--- config.mk ---
export PLATFORM = ihp-sg13g2
export DESIGN_NAME = empacotador_xor
export DESIGN_NICKNAME = d
export VERILOG_FILES = /design/src/rtl/xor_pkg.sv /design/src/rtl/empacotador_xor_contador_espera.sv /design/src/rtl/empacotador_xor.sv
export SDC_FILE = /design/constraint.sdc
export NUM_CORES = 1
export LEC_CHECK = 0
export BUFFER_PORTS_ARGS = -buffer_cell sg13g2_buf_2
export CAP_MARGIN = 15
export CORE_MARGIN = 25
export CORE_UTILIZATION = 46
export DETAILED_ROUTE_END_ITERATION = 8
export GPL_TIMING_DRIVEN = 1
export PLACE_DENSITY = 0.87
export SYNTH_ARGS = -nofsm -noshare
export SYNTH_HDL_FRONTEND = slang
export SYNTH_SLANG_ARGS = --single-unit
--- constraint.sdc ---
create_clock -name clk -period 1 [get_ports clk]
set_input_delay 0.1 -clock clk [delete_from_list [all_inputs] [get_ports clk]]
set_output_delay 0.1 -clock clk [all_outputs]
set_load 0.01 [all_outputs]
--- src/rtl/xor_pkg.sv ---
// Shared definitions for the XOR cipher packer: FSM states and byte width.
package xor_pkg;

  localparam int largura_byte = 8;

  typedef enum logic [1:0] {
    COLETA,
    INICIA,
    AGUARDA,
    LIBERA
  } estado_t;

endpackage

--- src/rtl/empacotador_xor_contador_espera.sv ---
// Wait counter for the cipher handshake: counts while enabled, clears otherwise,
// and flags when the current cycle is the last one allowed before a timeout.
module contador_espera #(
  parameter int limite  = 64,
  parameter int largura = $clog2(limite + 1)
) (
  input  logic clk,
  input  logic reset,
  input  logic conta,
  output logic atingiu
);

  logic [largura-1:0] contagem_reg;

  always_ff @(posedge clk or posedge reset) begin
    if (reset) begin
      contagem_reg <= '0;
    end else if (!conta) begin
      contagem_reg <= '0;
    end else if (contagem_reg != largura'(limite)) begin
      contagem_reg <= contagem_reg + 1'b1;
    end
  end

  // The cycle holding limite-1 is the limite-th waiting cycle.
  assign atingiu = (contagem_reg >= largura'(limite - 1));

endmodule

--- src/rtl/empacotador_xor.sv ---
// Packs an MSB-first byte stream into words, latches a key and hands both to a
// cipher stage through a level-held start/done handshake with timeout.
module empacotador_xor
  import xor_pkg::*;
#(
  parameter int tamanho_palavra = 16,
  parameter int tamanho_key     = 8,
  parameter int limite_espera   = 64
) (
  input  logic                       clk,
  input  logic                       reset,
  input  logic                       in_valid,
  output logic                       in_ready,
  input  logic [7:0]                 in_data,
  input  logic                       key_load,
  input  logic [tamanho_key-1:0]     key_in,
  output logic [tamanho_palavra-1:0] plaintext,
  output logic [tamanho_key-1:0]     key,
  output logic                       start,
  input  logic                       done,
  output logic                       busy,
  output logic                       timeout_err
);

  localparam int num_bytes    = tamanho_palavra / largura_byte;
  localparam int largura_cont = $clog2(num_bytes + 1);

  estado_t                  estado_reg, estado_next;
  logic [largura_cont-1:0]  byte_cnt_reg;
  logic [largura_byte-1:0]  byte_reg [num_bytes];
  logic [tamanho_key-1:0]   key_reg;
  logic                     start_reg, busy_reg, in_ready_reg, timeout_err_reg;
  logic                     aceita, ultimo, atingiu, seta_timeout, conta_espera;

  assign aceita       = in_valid && (estado_reg == COLETA);
  assign ultimo       = aceita && (byte_cnt_reg == largura_cont'(num_bytes - 1));
  assign conta_espera = (estado_reg == INICIA) || (estado_reg == AGUARDA);

  contador_espera #(.limite(limite_espera)) u_contador_espera (
    .clk     (clk),
    .reset   (reset),
    .conta   (conta_espera),
    .atingiu (atingiu)
  );

  always_comb begin
    estado_next  = estado_reg;
    seta_timeout = 1'b0;
    case (estado_reg)
      COLETA:  if (ultimo) estado_next = INICIA;
      INICIA:  estado_next = AGUARDA;
      AGUARDA: begin
        if (done) begin
          estado_next = LIBERA;
        end else if (atingiu) begin
          estado_next  = LIBERA;
          seta_timeout = 1'b1;
        end
      end
      LIBERA:  if (!done) estado_next = COLETA;
      default: estado_next = COLETA;
    endcase
  end

  // Handshake outputs are decoded from the next state so they stay registered.
  always_ff @(posedge clk or posedge reset) begin
    if (reset) begin
      estado_reg      <= COLETA;
      byte_cnt_reg    <= '0;
      key_reg         <= '0;
      start_reg       <= 1'b0;
      busy_reg        <= 1'b0;
      in_ready_reg    <= 1'b1;
      timeout_err_reg <= 1'b0;
    end else begin
      estado_reg      <= estado_next;
      start_reg       <= (estado_next == INICIA) || (estado_next == AGUARDA);
      busy_reg        <= (estado_next != COLETA);
      in_ready_reg    <= (estado_next == COLETA);
      timeout_err_reg <= timeout_err_reg | seta_timeout;
      if (ultimo) begin
        byte_cnt_reg <= '0;
      end else if (aceita) begin
        byte_cnt_reg <= byte_cnt_reg + 1'b1;
      end
      if (key_load && (estado_reg == COLETA)) begin
        key_reg <= key_in;
      end
    end
  end

  for (genvar gi = 0; gi < num_bytes; gi++) begin : g_byte
    always_ff @(posedge clk or posedge reset) begin
      if (reset) begin
        byte_reg[gi] <= '0;
      end else if (aceita && (byte_cnt_reg == largura_cont'(gi))) begin
        byte_reg[gi] <= in_data;
      end
    end
    assign plaintext[tamanho_palavra-1-gi*largura_byte -: largura_byte] = byte_reg[gi];
  end

  assign key         = key_reg;
  assign start       = start_reg;
  assign busy        = busy_reg;
  assign in_ready    = in_ready_reg;
  assign timeout_err = timeout_err_reg;

endmodule

Word-level counts from Yosys, hierarchy flattened --
Index checks and enable logic that the tools add are counted.
Operators by class: $add $sub $neg 2, reduce and logical (&&, ||, !) cells 11, muxes and demuxes 12, eq/ne operators 8, order comparisons 1, bitwise gates (word level) 1
Operators with widths (number):
- two-way mux 7 bit | 2
- two-way mux 2 bit | 6
- one-hot mux 2 bit (4 select lines) | 1
- adder 7 x 1 -> 7 bit (second input constant) | 1
- greater-or-equal comparator 7 x 6 -> 1 bit (second input constant) | 1
- != test 7 bit (second input constant) | 1
- equality test 2 x 1 -> 1 bit (second input constant) | 3
- equality test 2 bit (second input constant) | 3
- zero test 2 bit | 3
- logical AND 1 bit | 4
- nonzero test 2 bit | 2
- two-way mux 1 bit | 3
- adder 2 x 1 -> 2 bit (second input constant) | 1
- logical OR 1 bit | 2
- != test 2 bit (second input constant) | 1
- OR 1 bit | 1
Storage, ports and cells: word-level logic and storage cells 45, register bits after elaboration 39, output and inout port bits 28, input bits 21

Longest topological paths before layout --
Gate-level depths: netlist of run 1.
depth after elaboration 7, depth in mapped cells 5

By module --
From an unflattened synthesis of run 1, not the netlist that was laid out.
Unflattened totals: cell total of the unflattened synthesis 117, area total of the unflattened synthesis 2908.4 µm²
By module, submodules not included:
- empacotador_xor | cells an instance 83, area each 2293.4 µm², instances 1
- contador_espera | cells an instance 34, area each 615.1 µm², instances 1

Worst setup path before layout of run 1 --
Ideal clock, no wire load.
kind register to register, start register estado_reg[0], end register byte_reg (netlist bit plaintext[10]), library setup time 122 ps, data required time 878 ps, data arrival time 829 ps, cell stages (with the launch flop) 5, clock period less this slack 951 ps, setup slack 49 ps, path through dfrbpq_1 > nor2_2 > nand2_2 > nor3_2 > mux2_1
On the way: cells in the longest elaborated chain, start to end 3
RTL lines:
- start, declared | RTL line empacotador_xor.sv:28 | estado_t estado_reg, estado_next;
- start signal, assigned | RTL line empacotador_xor.sv:76 | estado_reg <= estado_next;
- zero test 2 bit | RTL line empacotador_xor.sv:35 | assign aceita = in_valid && (estado_reg == COLETA);
- logical AND 1 bit | RTL line empacotador_xor.sv:35
- logical AND 1 bit | RTL line empacotador_xor.sv:96 | end else if (aceita && (byte_cnt_reg == largura_cont'(gi))) begin
- end signal, assigned by index | RTL line empacotador_xor.sv:97 | byte_reg[gi] <= in_data;
- end, declared | RTL line empacotador_xor.sv:30 | logic [largura_byte-1:0] byte_reg [num_bytes];
No other way between the ends. A chain may end at the register's enable or synchronous reset.

Worst setup path after layout of run 1 --
start register estado_reg[1], end register byte_reg (netlist bit plaintext[3])
The elaborated chain is that of the path after synthesis.

==> results.py, run 1 <==
metrics = {
    "drt": {
        "wl_mm": 5.29,
        "drcViolationCount": 0,
        "ant_nets": 0,
        "drtIter0Drc": 70,
        "vias_per_cell": 5.75,
        "dr.pass1.iters": 3,
        "dr_total_vias": 1058,
        "wl_per_cell_um": 28.7,
    },
    "global_routing": {
        "overflow": 0,
        "grt_antenna_before_repair": 0,
        "grt_pass1_vias": 1134,
        "grt_pass1_wl_mm": 7.75,
        "grt_start_max_net_pins": 9,
        "track_usage": 0.0439,
    },
    "clock_network": {
        "cts-root-buf": "buf_4",
        "cts.sinks": 39,
        "cts_buffers": 9,
        "ctsHoldBuffers": 0,
        "path_clk_slew_ns": 0.04,
        "clkLatencyLatePin_ns": 0.22,
        "cts_tree": "built",
        "cts_buffer_depth": 2,
        "h-tree-depth": 3,
    },
    "floorplan": {
        "core_area_um2": 5910,
        "initial_utilization": 0.483,
        "taps": 0,
        "die-height_um": 129,
        "die_x_um": 129,
        "num_rows": 20,
        "dieArea_um2": 16600,
        "ios": 49,
    },
    "timing": {
        "fin_skew_ns": 0.00412,
        "drv_fanout": 0,
        "slew_headroom": 0.909,
        "fmax_mhz": 1080,
        "setup_violations": 0,
        "tightest_slew_ns": 0.229,
        "report.final.slew_viol_count": 0,
        "rsz0062_at_grt": "false",
        "period_minus_slack_ns": 0.926,
        "final-hold-violation-count": 0,
        "period_share": 0.926,
        "fin_setup_tns_ns": 0,
        "timing.hold.ws_ns": 0.0686,
    },
    "yosys": {
        "synth_top_area_frac": 0.668,
        "yosysTopAreaCell": "dfrbpq_1",
        "avgSynthCellArea_um2": 24.9,
        "synth_cell_type_count": 24,
        "synth-seq-cells": 39,
        "synth_ff_type": "dfrbpq_1",
        "postSynthCellCount": 115,
        "ys_seq_area_frac": 0.668,
        "synth_nets": 136,
        "synth_area_leaders": "dfrbpq_1 67%, mux2_1 16%, xnor2_1 2.0%, nor2_1 1.5%, xor2_1 1.5%",
        "yosys_warnings": 1,
        "synth_area_um2": 2860,
        "yosys-top-cells-count": "39 x dfrbpq_1, 25 x mux2_1, 6 x nor2_1",
        "synth.most_common_cell": "dfrbpq_1",
    },
    "power": {
        "net-switching-power_mw": 1.13,
        "p_int_mw": 4.02,
        "ir_worst_vdd_uv": 5180,
        "p_per_area_nw_per_um2": 1460,
        "clkPwrFrac": 0.128,
        "pwr-share-comb": 0.245,
        "leakagePower_nw": 171,
        "seqPwrFrac": 0.627,
        "swShare": 0.219,
    },
    "status": {
        "status": "completed",
    },
    "critical_path": {
        "crit_buf_inv": 1,
        "path_cells": "nor2_2 > and2_1 > nand3_1 > buf_4 > mux2_1",
        "worstSetupEndpointType": "register",
        "rr_startpoint": "estado_reg[1]",
        "reg2reg_slack_ns": 0.07,
        "critPathMaxFanout": 8,
        "cp_slowest_cell": "dfrbpq_1",
        "critPathMaxStageDelay_ns": 0.19,
        "start_kind": "register",
        "crit_path_start": "estado_reg[1]",
        "r2r_end": "plaintext[3]",
        "worst_ep_arrival_time_ns": 1.03,
        "reg2reg_depth": 5,
        "crit_required_ns": 1.10,
        "path_class": "register to register",
        "critical-path-top-delay-family": "simple AND/OR/NAND/NOR gates",
    },
    "cells_and_area": {
        "register_area_um2": 1910,
        "nNetsFinal": 206,
        "multi_input_area_um2": 900,
        "final_util": 0.597,
        "drive_gt1_frac": 0.353,
        "num_antenna_cells": 0,
        "area_delta_synth_final_pct": 23.5,
        "largest_reg_flops": 16,
        "nFillCells": 299,
    },
    "min_path": {
        "min_path_type": "input port to register",
        "min_path_cells": 2,
        "min_from": "key_in[2]",
        "min_to": "key[2]",
    },
    "placement": {
        "port_buffers": 48,
        "place_congestion": 0.508,
        "dpl.hpwl_mm": 4.24,
    },
    "flow_run": {
        "drv_cap": 0,
    },
}
[power by group through the flow]
stage	registers (mW)	clock network, mW	logic (mW)
3_3_place_gp	3.23	0	1.24
5_1_grt	3.28	0.737	1.37
3_5_place_dp	3.25	0	1.27
4_1_cts	3.23	0.673	1.28
6_report	3.22	0.659	1.26
2_1_floorplan	3.31	0	0.567
[through the flow]
stage,std cells,cell area (um^2),setup WS (ns),power [mW]
2_1_floorplan,115,2860,0.0135,3.88
3_3_place_gp,173,3380,0.0741,4.46
3_5_place_dp,173,3380,0.0207,4.52
4_1_cts,183,3520,0.00355,5.18
5_1_grt,184,3530,0.0116,5.39
6_report,184,3530,0.0740,5.14
[worst max path at each step]
stage               slack (ns)           end  cells after the start
floorplan                 0.01          busy                      1
global placement          0.07  plaintext[1]                      5
global route              0.01  plaintext[3]                      5
detailed placement        0.02  plaintext[3]                      5
CTS                      0.004  plaintext[3]                      5
finish                    0.07  plaintext[3]                      5
[worst reg2reg max path: cells and delay by family, from the launching register on]
family	cells	stage delay, ns
simple gates	3	0.35
flops	1	0.19
mux	1	0.14
buf+inv	1	0.13
[cells in the final DEF (no fill, tap or decap), drive strengths merged, types with 4 or more instances in the layout]
cell,synthesis,final
mux2,25,25
nor2b,4,4
xnor2,4,4
nor2,7,7
buf,2,70
nand2,5,5
dfrbpq,39,39
inv,5,6
[cells by family (layout without fill, tap and decap cells)]
group           after synthesis  after routing  synth area share
buf+inv                       7             76            0.0171
simple gates                 32             32             0.103
compound gates                5              5            0.0171
mux                          25             25             0.159
xor+xnor                      7              7            0.0355
flops                        39             39             0.668
[final cells by class]
cell class	count	area share
clock buffers	9	0.0370
inverters	5	0.00771
repair buffers	61	0.158
multi-input cells	69	0.255
flip-flops and latches	39	0.541
clock inverters	1	0.00154
[timing repair]
item / CTS / global route
resized for setup: 0 / 1
setup buffers: 0 / 1
endpoints found under the setup margin: 0 / 8
[layer usage]
metal	wire [um]	global-route usage
Metal3	2200	0.0650
Metal2	3060	0.117
Metal4	26	0
Metal5	0	0
Note: power is estimated with default switching activity, not from simulation.
==> run 2: changes to the inputs <==
--- a/config.mk
+++ b/config.mk
@@ -7,11 +7,14 @@
 export LEC_CHECK = 0
 export BUFFER_PORTS_ARGS = -buffer_cell sg13g2_buf_2
 export CAP_MARGIN = 15
+export CORE_ASPECT_RATIO = 0.75
 export CORE_MARGIN = 25
 export CORE_UTILIZATION = 46
 export DETAILED_ROUTE_END_ITERATION = 8
+export GPL_ROUTABILITY_DRIVEN = 0
 export GPL_TIMING_DRIVEN = 1
 export PLACE_DENSITY = 0.87
+export SLEW_MARGIN = 20
 export SYNTH_ARGS = -nofsm -noshare
 export SYNTH_HDL_FRONTEND = slang
 export SYNTH_SLANG_ARGS = --single-unit
==> results.py, run 2 (synthesized netlist as in run 1, its figures left out) <==
metrics = {
    "power": {
        "leakagePower_nw": 163,
        "p_per_area_nw_per_um2": 1450,
        "clkPwrFrac": 0.126,
        "pwr-share-comb": 0.249,
        "net-switching-power_mw": 1.13,
        "p_int_mw": 4.04,
        "swShare": 0.219,
        "seqPwrFrac": 0.625,
        "ir_worst_vdd_uv": 10400,
    },
    "drt": {
        "wl_metal4_um": 7,
        "wl_mm": 5.44,
        "wl_metal2_mm": 2.57,
        "drcViolationCount": 0,
        "dr_total_vias": 1056,
        "wl_per_cell_um": 28.9,
        "ant_nets": 0,
        "drtIter0Drc": 48,
        "dr.pass1.iters": 4,
        "route.metal3.wl_mm": 2.86,
        "vias_per_cell": 5.62,
    },
    "clock_network": {
        "cts.sinks": 39,
        "clkLatencyLatePin_ns": 0.22,
        "cts_buffer_depth": 2,
        "cts_tree": "built",
        "ctsHoldBuffers": 0,
        "cts_buffers": 9,
        "h-tree-depth": 3,
        "path_clk_slew_ns": 0.04,
        "cts-root-buf": "buf_4",
    },
    "global_routing": {
        "grt_start_max_net_pins": 9,
        "grt_pass1_wl_mm": 8.22,
        "overflow": 0,
        "track_usage": 0.0469,
        "grt_pass1_vias": 1197,
        "grt_antenna_before_repair": 0,
    },
    "timing": {
        "slew_headroom": 0.899,
        "report.final.slew_viol_count": 0,
        "tightest_slew_ns": 0.254,
        "period_minus_slack_ns": 0.956,
        "drv_fanout": 0,
        "fin_setup_tns_ns": 0,
        "rsz0062_at_grt": "false",
        "period_share": 0.956,
        "setup_violations": 0,
        "fin_skew_ns": 0.00217,
        "final-hold-violation-count": 0,
        "fmax_mhz": 1050,
    },
    "placement": {
        "port_buffers": 48,
        "dpl.hpwl_mm": 4.41,
        "placed_cell_area_um2": 3390,
    },
    "cells_and_area": {
        "final_cell_mix": "51 x buf_2, 38 x dfrbpq_1, 25 x mux2_1",
        "drive_gt1_frac": 0.362,
        "largest_reg_flops": 16,
        "num_antenna_cells": 0,
        "final_common_cell": "buf_2",
        "nFillCells": 287,
        "postLayoutCellArea_um2": 3570,
        "nNetsFinal": 210,
        "area_delta_synth_final_pct": 25.0,
    },
    "critical_path": {
        "crit_end": "plaintext[4]",
        "reg2reg_slack_ns": 0.04,
        "rr_startpoint": "estado_reg[0]",
        "crit_required_ns": 1.10,
        "critPathMaxStageDelay_ns": 0.19,
        "reg2reg_depth": 5,
        "crit_buf_inv": 1,
        "crit_path_start": "estado_reg[0]",
        "crit_cells": 5,
        "r2r_end": "plaintext[4]",
        "path_cells": "nor2_2 > and2_2 > nand3_1 > buf_8 > mux2_1",
        "critical-path-top-delay-family": "simple AND/OR/NAND/NOR gates",
        "path_class": "register to register",
        "critPathMaxFanout": 8,
        "start_kind": "register",
        "worstSetupEndpointType": "register",
        "cp_slowest_cell": "dfrbpq_2",
        "worst_ep_arrival_time_ns": 1.06,
    },
    "floorplan": {
        "dieArea_um2": 16700,
        "core_area_um2": 5800,
        "initial_utilization": 0.493,
        "taps": 0,
        "die_x_um": 141,
        "ios": 49,
        "num_rows": 17,
        "die-height_um": 118,
    },
    "min_path": {
        "min_path_type": "input port to register",
    },
    "flow_run": {
        "drv_cap": 0,
    },
    "status": {
        "status": "completed",
    },
}
==> run 2: final cells by class <==
type / instances / area [um^2] / area share
Clock buffer: 9 / 131 / 0.0365
Clock inverter: 1 / 5.44 / 0.00152
Sequential cell: 39 / 1910 / 0.535
Inverter: 5 / 27.2 / 0.00761
Timing Repair Buffer: 65 / 597 / 0.167
Multi-Input combinational cell: 69 / 902 / 0.252
==> run 2: per-layer routing <==
metal   track usage  vias up  part of all wire
Metal1            -      569                 -
Metal2        0.102      483              0.47
Metal3       0.0868        4              0.53
Metal4            0        0            0.0013
Metal5            0        -                 0
==> run 2: repair_timing <==
item | CTS | global route
setup buffers | 0 | 4
endpoints found under the hold margin | 0 | 0
setup endpoints to repair | 7 | 9
resized for setup | 1 | 3
pin swaps | 0 | 3
==> run 2: through the flow <==
step	hold slack, ns	worst slack [ns]	utilization	total power [mW]	cells
after floorplan	0.229	0.0135	-	3.88	115
after global placement	0.268	0.0913	0.585	4.47	174
after detailed placement	0.287	0.0107	0.585	4.54	174
after CTS	0.0586	0.0199	0.609	5.20	184
after global routing	0.0462	0.00665	0.616	5.45	188
final	0.0703	0.0443	0.616	5.17	188
==> run 2: how the worst min path moves through the flow <==
stage	from	end	slack (ns)	depth (start not counted)
floorplan	in_data[2]	plaintext[10]	0.23	1
global placement	u_contador_espera.contagem_reg[0]	u_contador_espera.contagem_reg[0]	0.27	1
detailed placement	u_contador_espera.contagem_reg[0]	u_contador_espera.contagem_reg[0]	0.29	1
CTS	key_in[1]	key[1]	0.06	2
global route	key_in[7]	key[7]	0.05	2
finish	key_in[0]	key[0]	0.07	2
==> run 2: power groups by stage <==
stage	clock, mW	combinational, mW	sequential [mW]
6_report	0.650	1.29	3.23
5_1_grt	0.732	1.42	3.30
4_1_cts	0.669	1.29	3.24
3_5_place_dp	0	1.29	3.26
3_3_place_gp	0	1.24	3.23
2_1_floorplan	0	0.567	3.31
==> run 3: changes to the inputs <==
--- a/config.mk
+++ b/config.mk
@@ -9,11 +9,12 @@
 export CAP_MARGIN = 15
 export CORE_ASPECT_RATIO = 0.75
 export CORE_MARGIN = 25
-export CORE_UTILIZATION = 46
+export CORE_UTILIZATION = 48
+export CTS_BUF_LIST = sg13g2_buf_8
 export DETAILED_ROUTE_END_ITERATION = 8
 export GPL_ROUTABILITY_DRIVEN = 0
 export GPL_TIMING_DRIVEN = 1
-export PLACE_DENSITY = 0.87
+export PLACE_DENSITY = 0.9
 export SLEW_MARGIN = 20
 export SYNTH_ARGS = -nofsm -noshare
 export SYNTH_HDL_FRONTEND = slang
==> results.py, run 3 (synthesized netlist as in run 1, its figures left out) <==
metrics = {
    "status": {
        "status": "completed",
    },
    "clock_network": {
        "clkLatencyLatePin_ns": 0.17,
        "cts-root-buf": "buf_8",
        "cts_tree": "built",
        "path_clk_slew_ns": 0.03,
        "cts.repair.resized": 0,
        "cts_buffers": 9,
        "cts.sinks": 39,
        "h-tree-depth": 3,
        "cts_buffer_depth": 2,
    },
    "min_path": {
        "min_path_type": "input port to register",
        "min_from": "key_in[3]",
    },
    "cells_and_area": {
        "final_cell_mix": "50 x buf_2, 39 x dfrbpq_1, 25 x mux2_1",
        "nNetsFinal": 205,
        "area_delta_synth_final_pct": 26.1,
        "largest_reg_flops": 16,
        "final_common_cell": "buf_2",
        "nFillCells": 270,
        "drive_gt1_frac": 0.355,
        "num_antenna_cells": 0,
    },
    "global_routing": {
        "grt_start_max_net_pins": 9,
        "track_usage": 0.0489,
        "grt_antenna_before_repair": 0,
        "grt_pass1_wl_mm": 8.35,
        "grt_pass1_vias": 1212,
        "overflow": 0,
    },
    "drt": {
        "wl_metal2_mm": 2.43,
        "drtIter0Drc": 36,
        "wl_per_cell_um": 29.6,
        "wl_mm": 5.42,
        "route.metal3.wl_mm": 2.92,
        "vias_per_cell": 5.93,
        "dr.pass1.iters": 4,
        "drcViolationCount": 0,
        "ant_nets": 0,
        "dr_total_vias": 1085,
        "wl_metal4_um": 74,
    },
    "floorplan": {
        "initial_utilization": 0.504,
        "die-height_um": 117,
        "die_x_um": 139,
        "core_area_um2": 5680,
        "taps": 0,
        "dieArea_um2": 16300,
        "ios": 49,
        "num_rows": 17,
    },
    "timing": {
        "period_minus_slack_ns": 0.922,
        "tightest_slew_ns": 0.223,
        "fin_skew_ns": 0.00200,
        "fin_setup_tns_ns": 0,
        "drv_fanout": 0,
        "slew_headroom": 0.911,
        "setup_violations": 0,
        "final-hold-violation-count": 0,
        "fmax_mhz": 1080,
        "rsz0062_at_grt": "false",
        "timing.hold.ws_ns": 0.124,
        "report.final.slew_viol_count": 0,
        "period_share": 0.922,
    },
    "critical_path": {
        "start_kind": "register",
        "critPathMaxFanout": 8,
        "crit_path_start": "estado_reg[1]",
        "rr_startpoint": "estado_reg[1]",
        "critPathMaxStageDelay_ns": 0.18,
        "crit_required_ns": 1.05,
        "path_cells": "nor2_2 > and2_1 > nand3_1 > buf_4 > mux2_1",
        "worst_ep_arrival_time_ns": 0.97,
        "cp_slowest_cell": "dfrbpq_1",
        "path_class": "register to register",
        "worstSetupEndpointType": "register",
    },
    "power": {
        "leakagePower_nw": 157,
        "p_per_area_nw_per_um2": 1540,
        "ir_worst_vdd_uv": 10200,
        "finalPower_mw": 5.55,
    },
    "placement": {
        "dpl.hpwl_mm": 4.29,
        "port_buffers": 48,
    },
    "flow_run": {
        "drv_cap": 0,
    },
}
## run 3: changes by cell type in the layout (fill, tap and decap cells not counted), sizes merged
cell / previous run / this run
buf: 74 / 69
## run 3: area by class of cell
type                            count  area, um^2  area share
Sequential cell                    39        1910       0.530
Multi-Input combinational cell     69         900       0.250
Timing Repair Buffer               60         550       0.152
Clock buffer                        9         212      0.0589
Inverter                            5        27.2     0.00755
Clock inverter                      1        5.44     0.00151
## run 3: where the power goes
part | internal, mW | switching [mW]
clock network | 0.662 | 0.383
registers | 3.00 | 0.232
logic | 0.698 | 0.583
## run 3: repair_timing
action                                  4_1_cts  5_1_grt
hold endpoints to repair                      0        0
setup buffers                                 0        1
endpoints found under the setup margin        0        6
hold buffers                                  0        0
## run 3: final timing paths
path                                                          end  depth (start not counted)  slack, ns
worst max-delay path                                 plaintext[7]                          5       0.08
max in group asynchronous                                  key[7]                          4       0.44
worst max register to register                       plaintext[7]                          5       0.08
worst min-delay path                                       key[3]                          2       0.12
min in group asynchronous                            plaintext[9]                          2       0.27
worst min register to register  u_contador_espera.contagem_reg[0]                          1       0.28
## run 3: metrics by stage
step,worst slack (ns),util,cells,cell area [um^2]
2_1_floorplan,0.0135,-,115,2860
3_3_place_gp,0.124,0.596,172,3380
3_5_place_dp,0.0574,0.596,172,3380
4_1_cts,0.0422,0.634,182,3600
5_1_grt,0.00825,0.635,183,3610
6_report,0.0778,0.635,183,3610
## run 3: per-layer routing
layer | global-route usage | up-vias | share of wire
Metal1 | - | 566 | -
Metal2 | 0.105 | 501 | 0.45
Metal3 | 0.0915 | 18 | 0.54
Metal4 | 0 | 0 | 0.014
Metal5 | 0 | - | 0
## run 3: worst max-delay path, delay by kind of cell, from the launching register on
kind / cells / cell delay, ns
and+or+nand+nor: 3 / 0.34
DFF: 1 / 0.18
buffers and inverters: 1 / 0.14
muxes: 1 / 0.14
